**config.mk**
```make
export PLATFORM = ihp-sg13g2
export DESIGN_NAME = product_accumulator
export DESIGN_NICKNAME = d
export VERILOG_FILES = /design/src/rtl/product_accumulator.sv
export SDC_FILE = /design/constraint.sdc
export NUM_CORES = 1
export LEC_CHECK = 0
export BUFFER_PORTS_ARGS = -buffer_cell sg13g2_buf_2
export CAP_MARGIN = 20
export CORE_UTILIZATION = 55
export DETAILED_ROUTE_END_ITERATION = 8
export GPL_TIMING_DRIVEN = 0
export PLACE_DENSITY = 0.78
export SLEW_MARGIN = 20
export SYNTH_ARGS = -nofsm -noshare
export SYNTH_HDL_FRONTEND = slang
export SYNTH_SLANG_ARGS = --single-unit
```
**constraint.sdc**
```tcl
create_clock -name clk -period 1.7 [get_ports clk]
set_clock_uncertainty 0.2 [all_clocks]
set_input_delay 0.17 -clock clk [delete_from_list [all_inputs] [get_ports clk]]
set_output_delay 0.17 -clock clk [all_outputs]
set_load 0.1 [all_outputs]
```
**src/rtl/product_accumulator.sv**
```systemverilog
// product_accumulator
//   Sums a stream of unsigned PW-bit products into an AW-bit accumulator.
//   When the beat flagged last is accepted, it registers the group result
//   (sum modulo 2^AW, saturating beat count, sticky overflow) and presents it
//   on an output valid/ready handshake. While a result is pending, no input
//   is accepted.
//
// Ports
//   clk        system clock, rising edge
//   rst        synchronous active-high reset
//   in_valid   upstream product valid
//   in_ready   block accepts a product this cycle (depends on state and rst only)
//   in_p       product value, unsigned, PW bits
//   in_last    final product of the current group, qualified by in_valid
//   out_valid  group result available
//   out_ready  downstream accepts the result
//   out_sum    accumulated sum modulo 2^AW
//   out_count  number of products in the group (saturates at 2^CW-1)
//   out_ovf    sum exceeded 2^AW-1 at some point during the group
module product_accumulator #(
  parameter int PW = 4,
  parameter int AW = 8,
  parameter int CW = 8
) (
  input  logic          clk,
  input  logic          rst,
  input  logic          in_valid,
  output logic          in_ready,
  input  logic [PW-1:0] in_p,
  input  logic          in_last,
  output logic          out_valid,
  input  logic          out_ready,
  output logic [AW-1:0] out_sum,
  output logic [CW-1:0] out_count,
  output logic          out_ovf
);

  typedef enum logic [0:0] {
    ACC  = 1'b0,
    HOLD = 1'b1
  } state_t;

  state_t        state_reg, state_next;
  logic [AW-1:0] acc_reg, acc_next;
  logic [CW-1:0] count_reg, count_next;
  logic          ovf_reg, ovf_next;
  logic [AW-1:0] out_sum_reg, out_sum_next;
  logic [CW-1:0] out_count_reg, out_count_next;
  logic          out_ovf_reg, out_ovf_next;

  // Product zero-extended to AW+1 bits so the top bit of the add is the carry.
  logic [AW:0]   in_p_ext;
  logic [AW:0]   sum_wide;
  logic [CW-1:0] count_inc;
  logic          accept;

  for (genvar gi = 0; gi <= AW; gi++) begin : g_ext
    if (gi < PW) begin : g_bit
      assign in_p_ext[gi] = in_p[gi];
    end else begin : g_zero
      assign in_p_ext[gi] = 1'b0;
    end
  end

  assign sum_wide  = {1'b0, acc_reg} + in_p_ext;
  assign count_inc = (count_reg == {CW{1'b1}}) ? count_reg : count_reg + 1'b1;

  // in_ready is a pure function of state and rst; out_ready never reaches it.
  assign in_ready  = (state_reg == ACC) && !rst;
  assign accept    = in_valid && in_ready;
  assign out_valid = (state_reg == HOLD);
  assign out_sum   = out_sum_reg;
  assign out_count = out_count_reg;
  assign out_ovf   = out_ovf_reg;

  always_comb begin
    state_next     = state_reg;
    acc_next       = acc_reg;
    count_next     = count_reg;
    ovf_next       = ovf_reg;
    out_sum_next   = out_sum_reg;
    out_count_next = out_count_reg;
    out_ovf_next   = out_ovf_reg;
    case (state_reg)
      ACC: begin
        if (accept) begin
          acc_next   = sum_wide[AW-1:0];
          ovf_next   = ovf_reg | sum_wide[AW];
          count_next = count_inc;
          if (in_last) begin
            // Result registers take the post-accept values of this beat.
            out_sum_next   = sum_wide[AW-1:0];
            out_count_next = count_inc;
            out_ovf_next   = ovf_reg | sum_wide[AW];
            state_next     = HOLD;
          end
        end
      end
      HOLD: begin
        if (out_ready) begin
          acc_next   = '0;
          count_next = '0;
          ovf_next   = 1'b0;
          state_next = ACC;
        end
      end
      default: state_next = ACC;
    endcase
  end

  always_ff @(posedge clk) begin
    if (rst) begin
      state_reg     <= ACC;
      acc_reg       <= '0;
      count_reg     <= '0;
      ovf_reg       <= 1'b0;
      out_sum_reg   <= '0;
      out_count_reg <= '0;
      out_ovf_reg   <= 1'b0;
    end else begin
      state_reg     <= state_next;
      acc_reg       <= acc_next;
      count_reg     <= count_next;
      ovf_reg       <= ovf_next;
      out_sum_reg   <= out_sum_next;
      out_count_reg <= out_count_next;
      out_ovf_reg   <= out_ovf_next;
    end
  end

endmodule

```
* Yosys cells after proc, flatten, opt, wreduce, memory -nomap -nowiden
Index checks and enable logic that the tools add are counted.
** Word-level totals
- Bits in registers :: 35
- Input port bits :: 9
- Output and inout bits :: 19
- Logic and storage cells :: 32
** Cells by class
- $add $sub $neg :: 2
- Eq/ne operators :: 3
- Muxes and demuxes :: 13
- Bitwise gates (word level) :: 2
- Reduce and logical (&&, ||, !) cells :: 5
** Operator list (number)
- 2-to-1 mux 8 bit :: 4
- case mux 8 bit (2 select lines) :: 2
- adder 8 x 4 -> 9 bit :: 1
- adder 8 x 1 -> 8 bit (second input constant) :: 1
- == test 8 bit (second input constant) :: 1
- 2-to-1 mux 1 bit :: 5
- inequality test 2 bit (second input constant) :: 2
- case mux 1 bit (2 select lines) :: 2
- AND reduction 3 bit :: 1
- logical AND 1 bit :: 2
- AND reduction 2 bit :: 1
- zero test 1 bit :: 1
- inverter 1 bit :: 1
- OR 1 bit :: 1

* Longest topological paths before layout
Gate-level depths: netlist (run 1).
- Depth after elaboration :: 5
- Gate-level depth with buffers :: 8
- Mapped depth without buffers :: 5

* Least setup slack after synthesis (run 1)
OpenSTA, ideal clock, no wires.
- Kind :: reg-to-reg
- Start point :: register state_reg, in the netlist out_valid
- End point :: register count_reg[3]
- Setup time :: 0.127 ns
- Arrival :: 1.524 ns
- Data required time :: 1.373 ns
- Slack :: -0.151 ns
- Stages on the path, launching flop included :: 8
- Path buffers :: 2
- Clock period less this slack :: 1.851 ns
- Cells stage by stage :: dfrbpq_1 > nor2_2 > and2_1 > buf_1 > buf_2 > a21oi_1 > nand2b_1 > a21oi_1
** On the way
- Word-level cells in the longest chain between the ends :: 5
- Elaborated cells on any way between the ends :: 7
- Classes of those cells :: eq/ne (2); mux (1); bitwise (1); reduce/logical (3)
** RTL lines
- start: declaration :: RTL line 43 : state_t state_reg, state_next;
- start signal: assignment :: RTL line 121 : state_reg <= state_next;
- inverter 1 bit (no source line)
- logical AND 1 bit :: RTL line 69 : assign in_ready = (state_reg == ACC) && !rst;
- via in_ready :: RTL line 28 : output logic in_ready,
- logical AND 1 bit :: RTL line 70 : assign accept = in_valid && in_ready;
- inequality test 2 bit (no source line)
- AND reduction 2 bit (no source line)
- end signal: assignment :: RTL line 123 : count_reg <= count_next;
- end: declaration :: RTL line 45 : logic [CW-1:0] count_reg, count_next;
The timed path passes the listed nets, and every way through them passes these cells.
A chain may end at the register's enable or synchronous reset.

* Worst setup path after layout (run 1)
- Start point :: register count_reg[0]
- End point :: register count_reg[2]
** On the way
- Word-level cells in the longest chain between the ends :: 4
- Elaborated cells on any way between the ends :: 5
- Classes of those cells :: add/sub (1); eq/ne (1); mux (3)
** RTL lines
- adder 8 x 1 -> 8 bit / == test 8 bit (equally long branches) :: RTL line 66 : assign count_inc = (count_reg == {CW{1'b1}}) ? count_reg : count_reg + 1'b1;
- 2-to-1 mux 8 bit * :: RTL line 66
- 2-to-1 mux 8 bit * :: RTL line 86 : if (accept) begin
- case mux 8 bit (2 select lines) * :: RTL line 84 : case (state_reg)
Mark *: on every way between the ends. The rest lies on a longest branch, timed or not. The select of a mux whose other input is x is not followed.

==> summary.md, run 1 <==
| Metric | Value |
|---|---|
| Status | `finished, final reports clean` |
| FF+latch count, synth | `35` |
| Count leader, synth | `dfrbpq_1` |
| CTS tree | `built` |
| Setup violators final | `0` |
| Final min period | `between 1.5 and 2 ns` |
| Critical Path Source | `count_reg[0]` |
| DIE AREA | `approximately 0.014 mm2` |
| Total GRT Usage | `between 8 and 9%` |
| Crit end category | `flop` |
| GP Congestion | `roughly 0.51` |
| Row count | `21` |
| Final worst slack | `0.153 ns` |
| YS warnings | `1` |
| Slew headroom | `89.0%` |
| Hold crit path type | `in -> reg` |
| Worst Path Required | `1.59 ns` |
| Initial antenna violation count | `0` |
| Ports | `28` |
| Worst r2r src | `count_reg[0]` |
| Die width | `approximately 120 um` |
| Ys flop type | `dfrbpq_1` |
| Routed vias/inst | `around 6.0` |
| P&R area growth vs syn | `21.1%` |
| Instance count of the mapped netlist | `~250` |
| Post-Syn Area | `0.00372 mm2` |
| Wire per inst | `approximately 22 um` |
| RSZ-0062 raised after global routing | `false` |
| Antenna diodes | `0` |
| Clock Sinks | `35` |
| Final wirelength | `roughly 7600 um` |
| Pre-CTS WS | `-0.0569 ns` |
| CP Capture Point | `count_reg[2]` |
| Iter 0 DRT Violations | `101` |
| Metal4 wire len | `between 400 and 500 um` |
| Area of the core | `about 0.0065 mm2` |
| PortBufs | `26` |
| Total global routing overflow | `0` |
| Clock latency on the worst-skew pair | `between 0.2 and 0.25 ns` |
| Post-Layout Cell Count | `around 340` |
| Proportion of netlist area held by the largest area contributor | `46.1%` |
| Worst-path clk slew | `0.04 ns` |
| Peak VDD IR | `between 2 and 2.5 mV` |
| Setup TNS | `0 ns` |
| Metal3 wire length | `roughly 3200 um` |
| Top Metal Used | `Metal4` |
| # Post-CTS Setup Buffers | `0` |
| Fin crit share | `between 90% and 100%` |
| Max clock buf depth | `2` |
| Cell accounting for the most synthesized area | `dfrbpq_1` |
| Inst Count DP | `between 300 and 400` |
| HP Start | `in_p[0]` |
| Max Slew Vio Count | `0` |
| Avg Cell Area, Syn | `roughly 15 um2` |
| Top post-synthesis cells by area | `dfrbpq_1, a21oi_1, o21ai_1, nand2_1, nor2_1` |
| Chip height | `117 um` |
| CP max FO | `8` |
| Yosys cell types | `30` |
| First-pass GRT wire length | `about 12000 um` |
| Residual DRC | `0` |
| TAP cells | `0` |
| R2r setup slk | `0.15 ns` |
| Crit path kind | `reg -> reg` |
| Largest net degree at the start of global routing | `9` |
| Pins over their fanout limit | `0` |
| Critical Path AT | `about 1.4 ns` |
| Final #Nets | `about 350` |
| Via count | `just over 2k` |
| Share of layout cells above drive strength 1 | `between 10% and 20%` |
| Max Freq | `about 650 MHz` |
| Vias in the first global route | `2030` |
| Num CTS Buffers | `9` |
| Hold Violations, Final | `0` |
| Startpoint types | `flop` |
| Cell count of the worst reg-to-reg path | `7` |
| Htree depth | `3` |
| Drt pass-1 iters | `4` |
| DP HPWL | `5770 um` |
| Root buffer cell | `buf_4` |
| Starting Density | `57.4%` |
| Register area share after synthesis | `46.1%` |
| R2r endpoint | `count_reg[2]` |
| Max-cap violations | `0` |
| Power Density | `a little under 400 mW/mm2` |
| Final core area utilization | `between 60% and 70%` |
| Leak | `142 nW` |
| Commonest cells post-synth | `dfrbpq_1, nand2_1, a21oi_1, o21ai_1, nor2_1` |
| Antenna-violating nets left | `0` |
| WL Metal2 | `about 4000 um` |
| Worst Max-Slew Pin Slew | `~0.28 ns` |
==> where the power goes <==
part / internal, mW / total, mW / switching (mW)
clock: 0.216 / 0.427 / 0.211
combinational: 0.0558 / 0.200 / 0.144
sequential: 1.14 / 1.16 / 0.0131
total: 1.41 / 1.78 / 0.368
==> worst min path at each step <==
stage                       to  slack (ns)  cells past startpoint
finish              out_sum[0]       0.004                      4
global route        out_sum[0]        0.02                      4
CTS                 out_sum[0]       0.001                      4
detailed placement     ovf_reg        0.08                      2
global placement       ovf_reg        0.07                      2
floorplan              ovf_reg        0.06                      2
==> per-layer routing <==
metal / global-route usage (%) / up-vias
Metal1: - / 1054
Metal3: 11.9 / 95
Metal2: 21.8 / 910
Metal5: 0 / -
Metal4: 0.139 / 0
==> area by class of cell <==
type	instances	area [um2]
Fill cell	330	1970
Tie cell	35	254
Buffer	16	122
Sequential cell	35	1720
Clock inverter	5	27.2
Timing Repair Buffer	41	365
Clock buffer	11	145
Multi-Input combinational cell	195	1840
Inverter	6	32.7
==> critical path: stages (launching register included) <==
cell and delay, ns:
dfrbpq_1 0.19, buf_1 0.15, and4_1 0.22, nand4_1 0.12
buf_1 0.16, nor2_2 0.18, o21ai_1 0.12, a21oi_1 0.09
==> through the flow <==
step                      instance area (um2)  hold slack [ns]  power (mW)
final                                    4500          0.00414        1.78
after global routing                     4500           0.0229        1.84
after global placement                   4200           0.0748        1.35
after CTS                                4500         0.000989        1.79
after detailed placement                 4300           0.0800        1.36
after floorplan                          3970           0.0631        1.31
==> cells by family (layout without fill, tap and decap cells) <==
family | count (synthesis) | count (layout) | synth area share [%]
AO/OA/AOI/OAI | 62 | 62 | 15.8
other | 1 | 35 | 0.195
multiplexers | 3 | 3 | 1.61
buffers and inverters | 22 | 79 | 4.15
flip-flops | 35 | 35 | 46.1
XOR/XNOR | 7 | 7 | 2.73
AND/OR/NAND/NOR | 123 | 123 | 29.4
==> timing repair <==
item	4_1_cts	5_1_grt
gates resized for setup	0	1
hold buffers	2	0
setup endpoints to repair	0	1
hold endpoints to repair	2	0
==> cells in the final DEF, fill, tap and decap left out, types with 2 or more instances in the layout <==
cell type,count
nand3_1,16
xnor2_1,4
xor2_1,3
nor2_1,25
dfrbpq_1,34
mux2_2,3
nor2b_1,6
buf_4,9
nand2_1,28
nand2b_1,5
nor2_2,2
a21o_1,2
nand4_1,8
and2_1,6
nor3_1,10
nor4_1,4
o21ai_1,26
a21oi_1,26
buf_1,27
buf_2,30
tiehi,35
dlygate4sd3_1,2
a22oi_1,7
inv_1,11
or2_1,4
and3_1,4
No activity file was read; power rests on OpenSTA's default activity.
==> run 2, diff against run 1 <==
- ABC_AREA: unset -> 1
- CORE_UTILIZATION: 55 -> 51
- PLACE_DENSITY: 0.78 -> 0.77
- clock period: 1.7 -> 1.35 ns (I/O delays scaled with it)
==> run 2 against run 1 <==
Against the previous run: the run now ends with setup timing unresolved; sequential power rose by 26%; global-route usage decreased by 0.63 points; area after synthesis decreased by 15%; utilization increased by 7.3 points; maximum frequency rose by 1.6%; die area shrank 5.6%; clock power increased by 19%; sequential cell count unchanged; register-to-register slack worse by 0.33 ns; routed wire length decreased by 5.8%; design area increased by 0.85%; power increased by 27%; largest power group unchanged.
==> summary.md, run 2 <==
| Metric | Value |
|---|---|
| Count leader, synth | `a21oi_1` |
| CP most frequent cell | `nor2_2` |
| Num CTS Buffers | `9` |
| Final core area utilization | `76.8%` |
| Area of the core | `0.00591 mm2` |
| Compound-Gate Fraction of Synth Area | `approximately 18%` |
| WL Metal2 | `approximately 3900 um` |
| Initial antenna violation count | `0` |
| Avg Cell Area, Syn | `about 15 um2` |
| Crit-path slowest cell | `dfrbpq_2` |
| WP buf/inv | `4` |
| Wire per inst | `20.7 um` |
| Share of layout cells above drive strength 1 | `28.4%` |
| RSZ-0062 raised after global routing | `true` |
| Critical-path cell list | `nand2_2, nor2_2, inv_2, nor2_2, inv_2, nor2_2, inv_2, nor2_2, nand2_2, nor2b_2, buf_1, a21oi_2, nand2b_1, a21oi_1` |
| Max Freq | `656 MHz` |
| PortBufs | `26` |
| Via count | `between 1.5k and 2k` |
| Fin crit share | `113%` |
| Ports | `28` |
| Routed vias/inst | `between 5 and 6` |
| Worst path depth | `14` |
| Largest family of logic cells by synthesized area | `simple AND/OR/NAND/NOR gates` |
| Metal4 wire len | `about 480 um` |
| P&R area growth vs syn | `43.1%` |
| Power Density | `approximately 500 mW/mm2` |
| Top post-synthesis cells by area | `dfrbpq_1, a21oi_1, nand2_1, o21ai_1, inv_1` |
| Simple-Gate Fraction of Synth Area | `18.1%` |
| CP delay by family, top | `simple AND/OR/NAND/NOR gates` |
| Starting Density | `a little over half` |
| Pins over their fanout limit | `0` |
| Root buffer cell | `buf_4` |
| Post-Syn Area | `approximately 0.0032 mm2` |
| Peak VDD IR | `roughly 4.6 mV` |
| Startpoint types | `flop` |
| Commonest cells post-synth | `a21oi_1, nand2_1, dfrbpq_1, o21ai_1, inv_1` |
| DIE AREA | `around 0.013 mm2` |
| Htree depth | `3` |
| Leak | `about 120 nW` |
| Clock latency on the worst-skew pair | `roughly 0.23 ns` |
| Dpl cell area | `about 0.0038 mm2` |
| Drt pass-1 iters | `4` |
| Failing checks | `setup timing` |
| Post-synthesis mux area share | `0%` |
| Commonest cells after routing, fill and taps aside | `buf_1, tiehi, buf_2` |
| Fillers | `235` |
| Critical Path AT | `around 1.4 ns` |
| Total global routing overflow | `0` |
| Residual DRC | `0` |
| Proportion of netlist area held by the largest area contributor | `between 50% and 60%` |
| Total GRT Usage | `7.50%` |
| Register area share after synthesis | `approximately 54%` |
| TAP cells | `0` |
| First-pass GRT wire length | `around 10000 um` |
| Row count | `20` |
| Antenna diodes | `0` |
| Hold Path Stages | `4` |
| Largest net degree at the start of global routing | `9` |
| Hold Violations, Final | `0` |
| Metal3 wire length | `~2800 um` |
| Hold Slack | `approximately 0.034 ns` |
| CTS tree | `built` |
| YS warnings | `1` |
| Final #Nets | `approximately 350` |
| Tot Pwr | `between 2 and 2.5 mW` |
| DP HPWL | `~4400 um` |
| Post-synthesis xor/xnor area fraction | `3.20%` |
| Clock Sinks | `35` |
| Die width | `between 100 and 150 um` |
| Crit end category | `flop` |
| Max clock buf depth | `2` |
| Status | `finished, violations left` |
| Most common cell after layout, fill and taps aside | `buf_1` |
| Crit path kind | `reg -> reg` |
| Setup violators final | `18` |
| Worst Path Required | `roughly 1.2 ns` |
| FF+latch count, synth | `35` |
| Cell count of the worst reg-to-reg path | `14` |
| Yosys cell types | `20` |
| Slowest stage delay, CP | `0.20 ns` |
| Slew headroom | `between 90% and 100%` |
| Final wirelength | `just over 7000 um` |
| Ys flop type | `dfrbpq_1` |
| CP max FO | `4` |
| Worst Max-Slew Pin Slew | `between 0.2 and 0.25 ns` |
| Max Slew Vio Count | `0` |
| Max-cap violations | `0` |
| Final worst slack | `-0.173 ns` |
| Final Instance Area | `~0.0045 mm2` |
| Instance count of the mapped netlist | `about 200` |
| Vias in the first global route | `around 1.7k` |
| GP Congestion | `0.436` |
| Iter 0 DRT Violations | `between 100 and 150` |
| Hold crit path type | `in -> reg` |
| Chip height | `around 110 um` |
| Cell accounting for the most synthesized area | `dfrbpq_1` |
| Worst-path clk slew | `0.04 ns` |
| Antenna-violating nets left | `0` |
| Final min period | `around 1.5 ns` |
[run 2: power by group]
group / internal (mW) / switching [mW] / total [mW]
Combinational: 0.0885 / 0.200 / 0.288
Sequential: 1.45 / 0.0139 / 1.46
Clock: 0.255 / 0.254 / 0.509
Total: 1.79 / 0.468 / 2.26
[run 2: area by class of cell]
cell class,instances,area [um2],share of cell area (%)
plain buffers,8,112,2.48
clock buffers,9,131,2.88
multi-input cells,138,1350,29.8
tie cells,35,254,5.59
repair buffers,91,786,17.3
clock inverters,5,27.2,0.599
flip-flops and latches,35,1720,38.0
inverters,24,154,3.40
[run 2: tightest hold or removal path, delay by kind of cell]
| family | cells | cell delay (ns) |
|---|---|---|
| xor+xnor | 1 | 0.09 |
| buf+inv | 1 | 0.07 |
| compound gates | 1 | 0.09 |
| simple gates | 1 | 0.04 |
[run 2: per-stage QoR]
step / setup TNS (ns) / instances / setup slack, ns
after CTS: -0.333 / 326 / -0.0521
after global placement: -0.626 / 266 / -0.0855
after detailed placement: -5.02 / 275 / -0.240
after floorplan: -5.81 / 240 / -0.243
final: -1.77 / 345 / -0.173
after global routing: -3.83 / 345 / -0.249
[run 2: timing repair]
action / CTS / global route
setup buffers: 31 / 23
pin swaps: 10 / 14
hold buffers: 7 / 0
setup endpoints to repair: 24 / 32
endpoints found under the hold margin: 5 / 0
gates resized for setup: 14 / 25
[run 2: layer usage]
| layer | global-route usage, % | up-vias | part of all wire [%] |
|---|---|---|---|
| Metal5 | 0 | - | 0.084 |
| Metal2 | 20.2 | 781 | 54 |
| Metal3 | 10.6 | 83 | 39 |
| Metal4 | 0.410 | 4 | 6.7 |
| Metal1 | - | 939 | - |
[run 2: cell families after synthesis]
| logic type | Yosys count |
|---|---|
| simple gates | 69 |
| compound gates | 62 |
| flops | 35 |
| buf+inv | 32 |
| xor+xnor | 7 |
| other cells | 1 |
[run 2: worst paths after layout]
check	startpoint	to	slack [ns]
min	in_p[0]	acc_reg[0]	0.03
min reg2reg	out_sum[0]	out_sum[0]	0.10
max reg2reg	count_reg[0]	count_reg[5]	-0.17
max	count_reg[0]	count_reg[5]	-0.17
==> run 3, diff against run 2 <==
- SETUP_SLACK_MARGIN: unset -> 0.15
==> run 3 against run 2 <==
Against the previous run: the flow still finishes with violations (setup timing); setup slack improved by 0.019 ns; clock power hardly changed; routed wire length fell by 5.6%; first-iteration DRC count is 3.0% lower; non-clock buffer count fell by 5.
==> summary.md, run 3 (synthesized netlist as in run 2, its figures left out) <==
| Metric | Value |
|---|---|
| Status | `finished, violations left` |
| Failing checks | `setup timing` |
| Starting Density | `a little over half` |
| Final core area utilization | `76.7%` |
| Crit end category | `flop` |
| Clock latency on the worst-skew pair | `approximately 0.22 ns` |
| Worst Max-Slew Pin Slew | `roughly 0.22 ns` |
| CP max FO | `4` |
| Total global routing overflow | `0` |
| Root buffer cell | `buf_4` |
| Pins over their fanout limit | `0` |
| Ports | `28` |
| Num CTS Buffers | `9` |
| Worst-path clk slew | `~0.040 ns` |
| Largest net degree at the start of global routing | `9` |
| Wire per inst | `slightly below 20 um` |
| Area of the core | `a little under 0.006 mm2` |
| Final wirelength | `a little under 7000 um` |
| Routed vias/inst | `5.16` |
| Initial antenna violation count | `0` |
| Leak | `about 120 nW` |
| Max-cap violations | `0` |
| Startpoint types | `flop` |
| TAP cells | `0` |
| P&R area growth vs syn | `42.9%` |
| Total GRT Usage | `7.25%` |
| Setup violators final | `20` |
| RSZ-0062 raised after global routing | `true` |
| Final #Nets | `between 300 and 400` |
| Drt pass-1 iters | `4` |
| Final worst slack | `-0.155 ns` |
| First-pass GRT wire length | `slightly above 10000 um` |
| Iter 0 DRT Violations | `between 90 and 100` |
| Slowest stage delay, CP | `about 0.20 ns` |
| Most common cell after layout, fill and taps aside | `buf_1` |
| Final min period | `about 1.5 ns` |
| CP most frequent cell | `nor2_2` |
| Clock Sinks | `35` |
| Via count | `~1.8k` |
| Max Slew Vio Count | `0` |
| Critical-path cell list | `nand2_2, nor2_2, inv_2, nor2_2, inv_2, nor2_2, inv_2, nor2_2, nand2_2, nor2b_2, buf_1, a21oi_2, nand2b_1, a21oi_1` |
| Htree depth | `3` |
| Fin crit share | `111%` |
| Critical Path AT | `between 1 and 1.5 ns` |
| Antenna diodes | `0` |
| Antenna-violating nets left | `0` |
| Vias in the first global route | `1715` |
| Row count | `20` |
| Power Density | `around 500 mW/mm2` |
| Crit-path slowest cell | `dfrbpq_2` |
| Peak VDD IR | `approximately 4.6 mV` |
| Worst r2r src | `count_reg[1]` |
| Commonest cells after routing, fill and taps aside | `buf_1, buf_2, tiehi` |
| Slew headroom | `around 91%` |
| Worst Path Required | `between 1 and 1.5 ns` |
| HP Start | `in_last` |
| DIE AREA | `0.0130 mm2` |
| Share of layout cells above drive strength 1 | `29.7%` |
| Chip height | `114 um` |
| GP Congestion | `between 0.4 and 0.5` |
| Residual DRC | `0` |
| Hold Violations, Final | `0` |
| Critical Path Source | `count_reg[1]` |
| Crit path kind | `reg -> reg` |
| CTS tree | `built` |
| Pre-CTS WS | `-0.240 ns` |
| Hold crit path type | `in -> reg` |
| Max Freq | `approximately 660 MHz` |
| PortBufs | `26` |
| DP HPWL | `approximately 4400 um` |
| Die width | `approximately 110 um` |
| Max clock buf depth | `2` |
## run 3: path summary, 6_finish.rpt
path         slack [ns]  cells past startpoint      endpoint
max               -0.15                     14  count_reg[2]
max reg2reg       -0.15                     14  count_reg[2]
min reg2reg        0.10                      2    out_sum[0]
min                0.03                      4     out_valid
## run 3: per-layer routing
metal / vias to the layer above / global-route usage (%) / routed length [um]
Metal1: 931 / - / -
Metal2: 769 / 19.6 / 3780
Metal3: 53 / 10.4 / 2710
Metal4: 2 / 0 / 261
Metal5: - / 0 / 8
## run 3: where the power goes
group          switching (mW)  total [mW]  internal, mW
Combinational           0.199       0.291        0.0913
Sequential             0.0137        1.46          1.45
Clock                   0.253       0.509         0.255
## run 3: layout make-up
type | count | area [um2]
Multi-Input combinational cell | 138 | 1360
Fill cell | 243 | 1380
Buffer | 8 | 112
Inverter | 24 | 152
Sequential cell | 35 | 1720
Clock inverter | 5 | 27.2
Tie cell | 35 | 254
Timing Repair Buffer | 86 | 771
Clock buffer | 9 | 131
## run 3: critical path, delay by kind of cell (launching register included)
family	cells	cell delay [ns]
AOI/OAI and AO/OA	2	0.11
and+or+nand+nor	8	0.64
buffers and inverters	4	0.25
DFF	1	0.20
## run 3: metrics by stage
stage | total power, mW | area, um2 | hold slack [ns] | TNS, ns | cells
finish | 2.26 | 4540 | 0.0285 | -1.74 | 340
detailed placement | 1.72 | 3780 | 0.0720 | -5.42 | 275
global route | 2.33 | 4540 | 0.0250 | -3.79 | 340
CTS | 2.25 | 4350 | 0.00920 | -0.603 | 329
global placement | 1.71 | 3720 | 0.0825 | -0.715 | 266
floorplan | 1.66 | 3480 | 0.0654 | -5.80 | 240
## run 3: timing repair
item | CTS | global route
resized for setup | 25 | 20
endpoints found under the hold margin | 5 | 2
gates cloned | 0 | 0
pin swaps | 17 | 19
setup endpoints to repair | 34 | 33
setup buffers | 36 | 11
hold buffers | 4 | 1
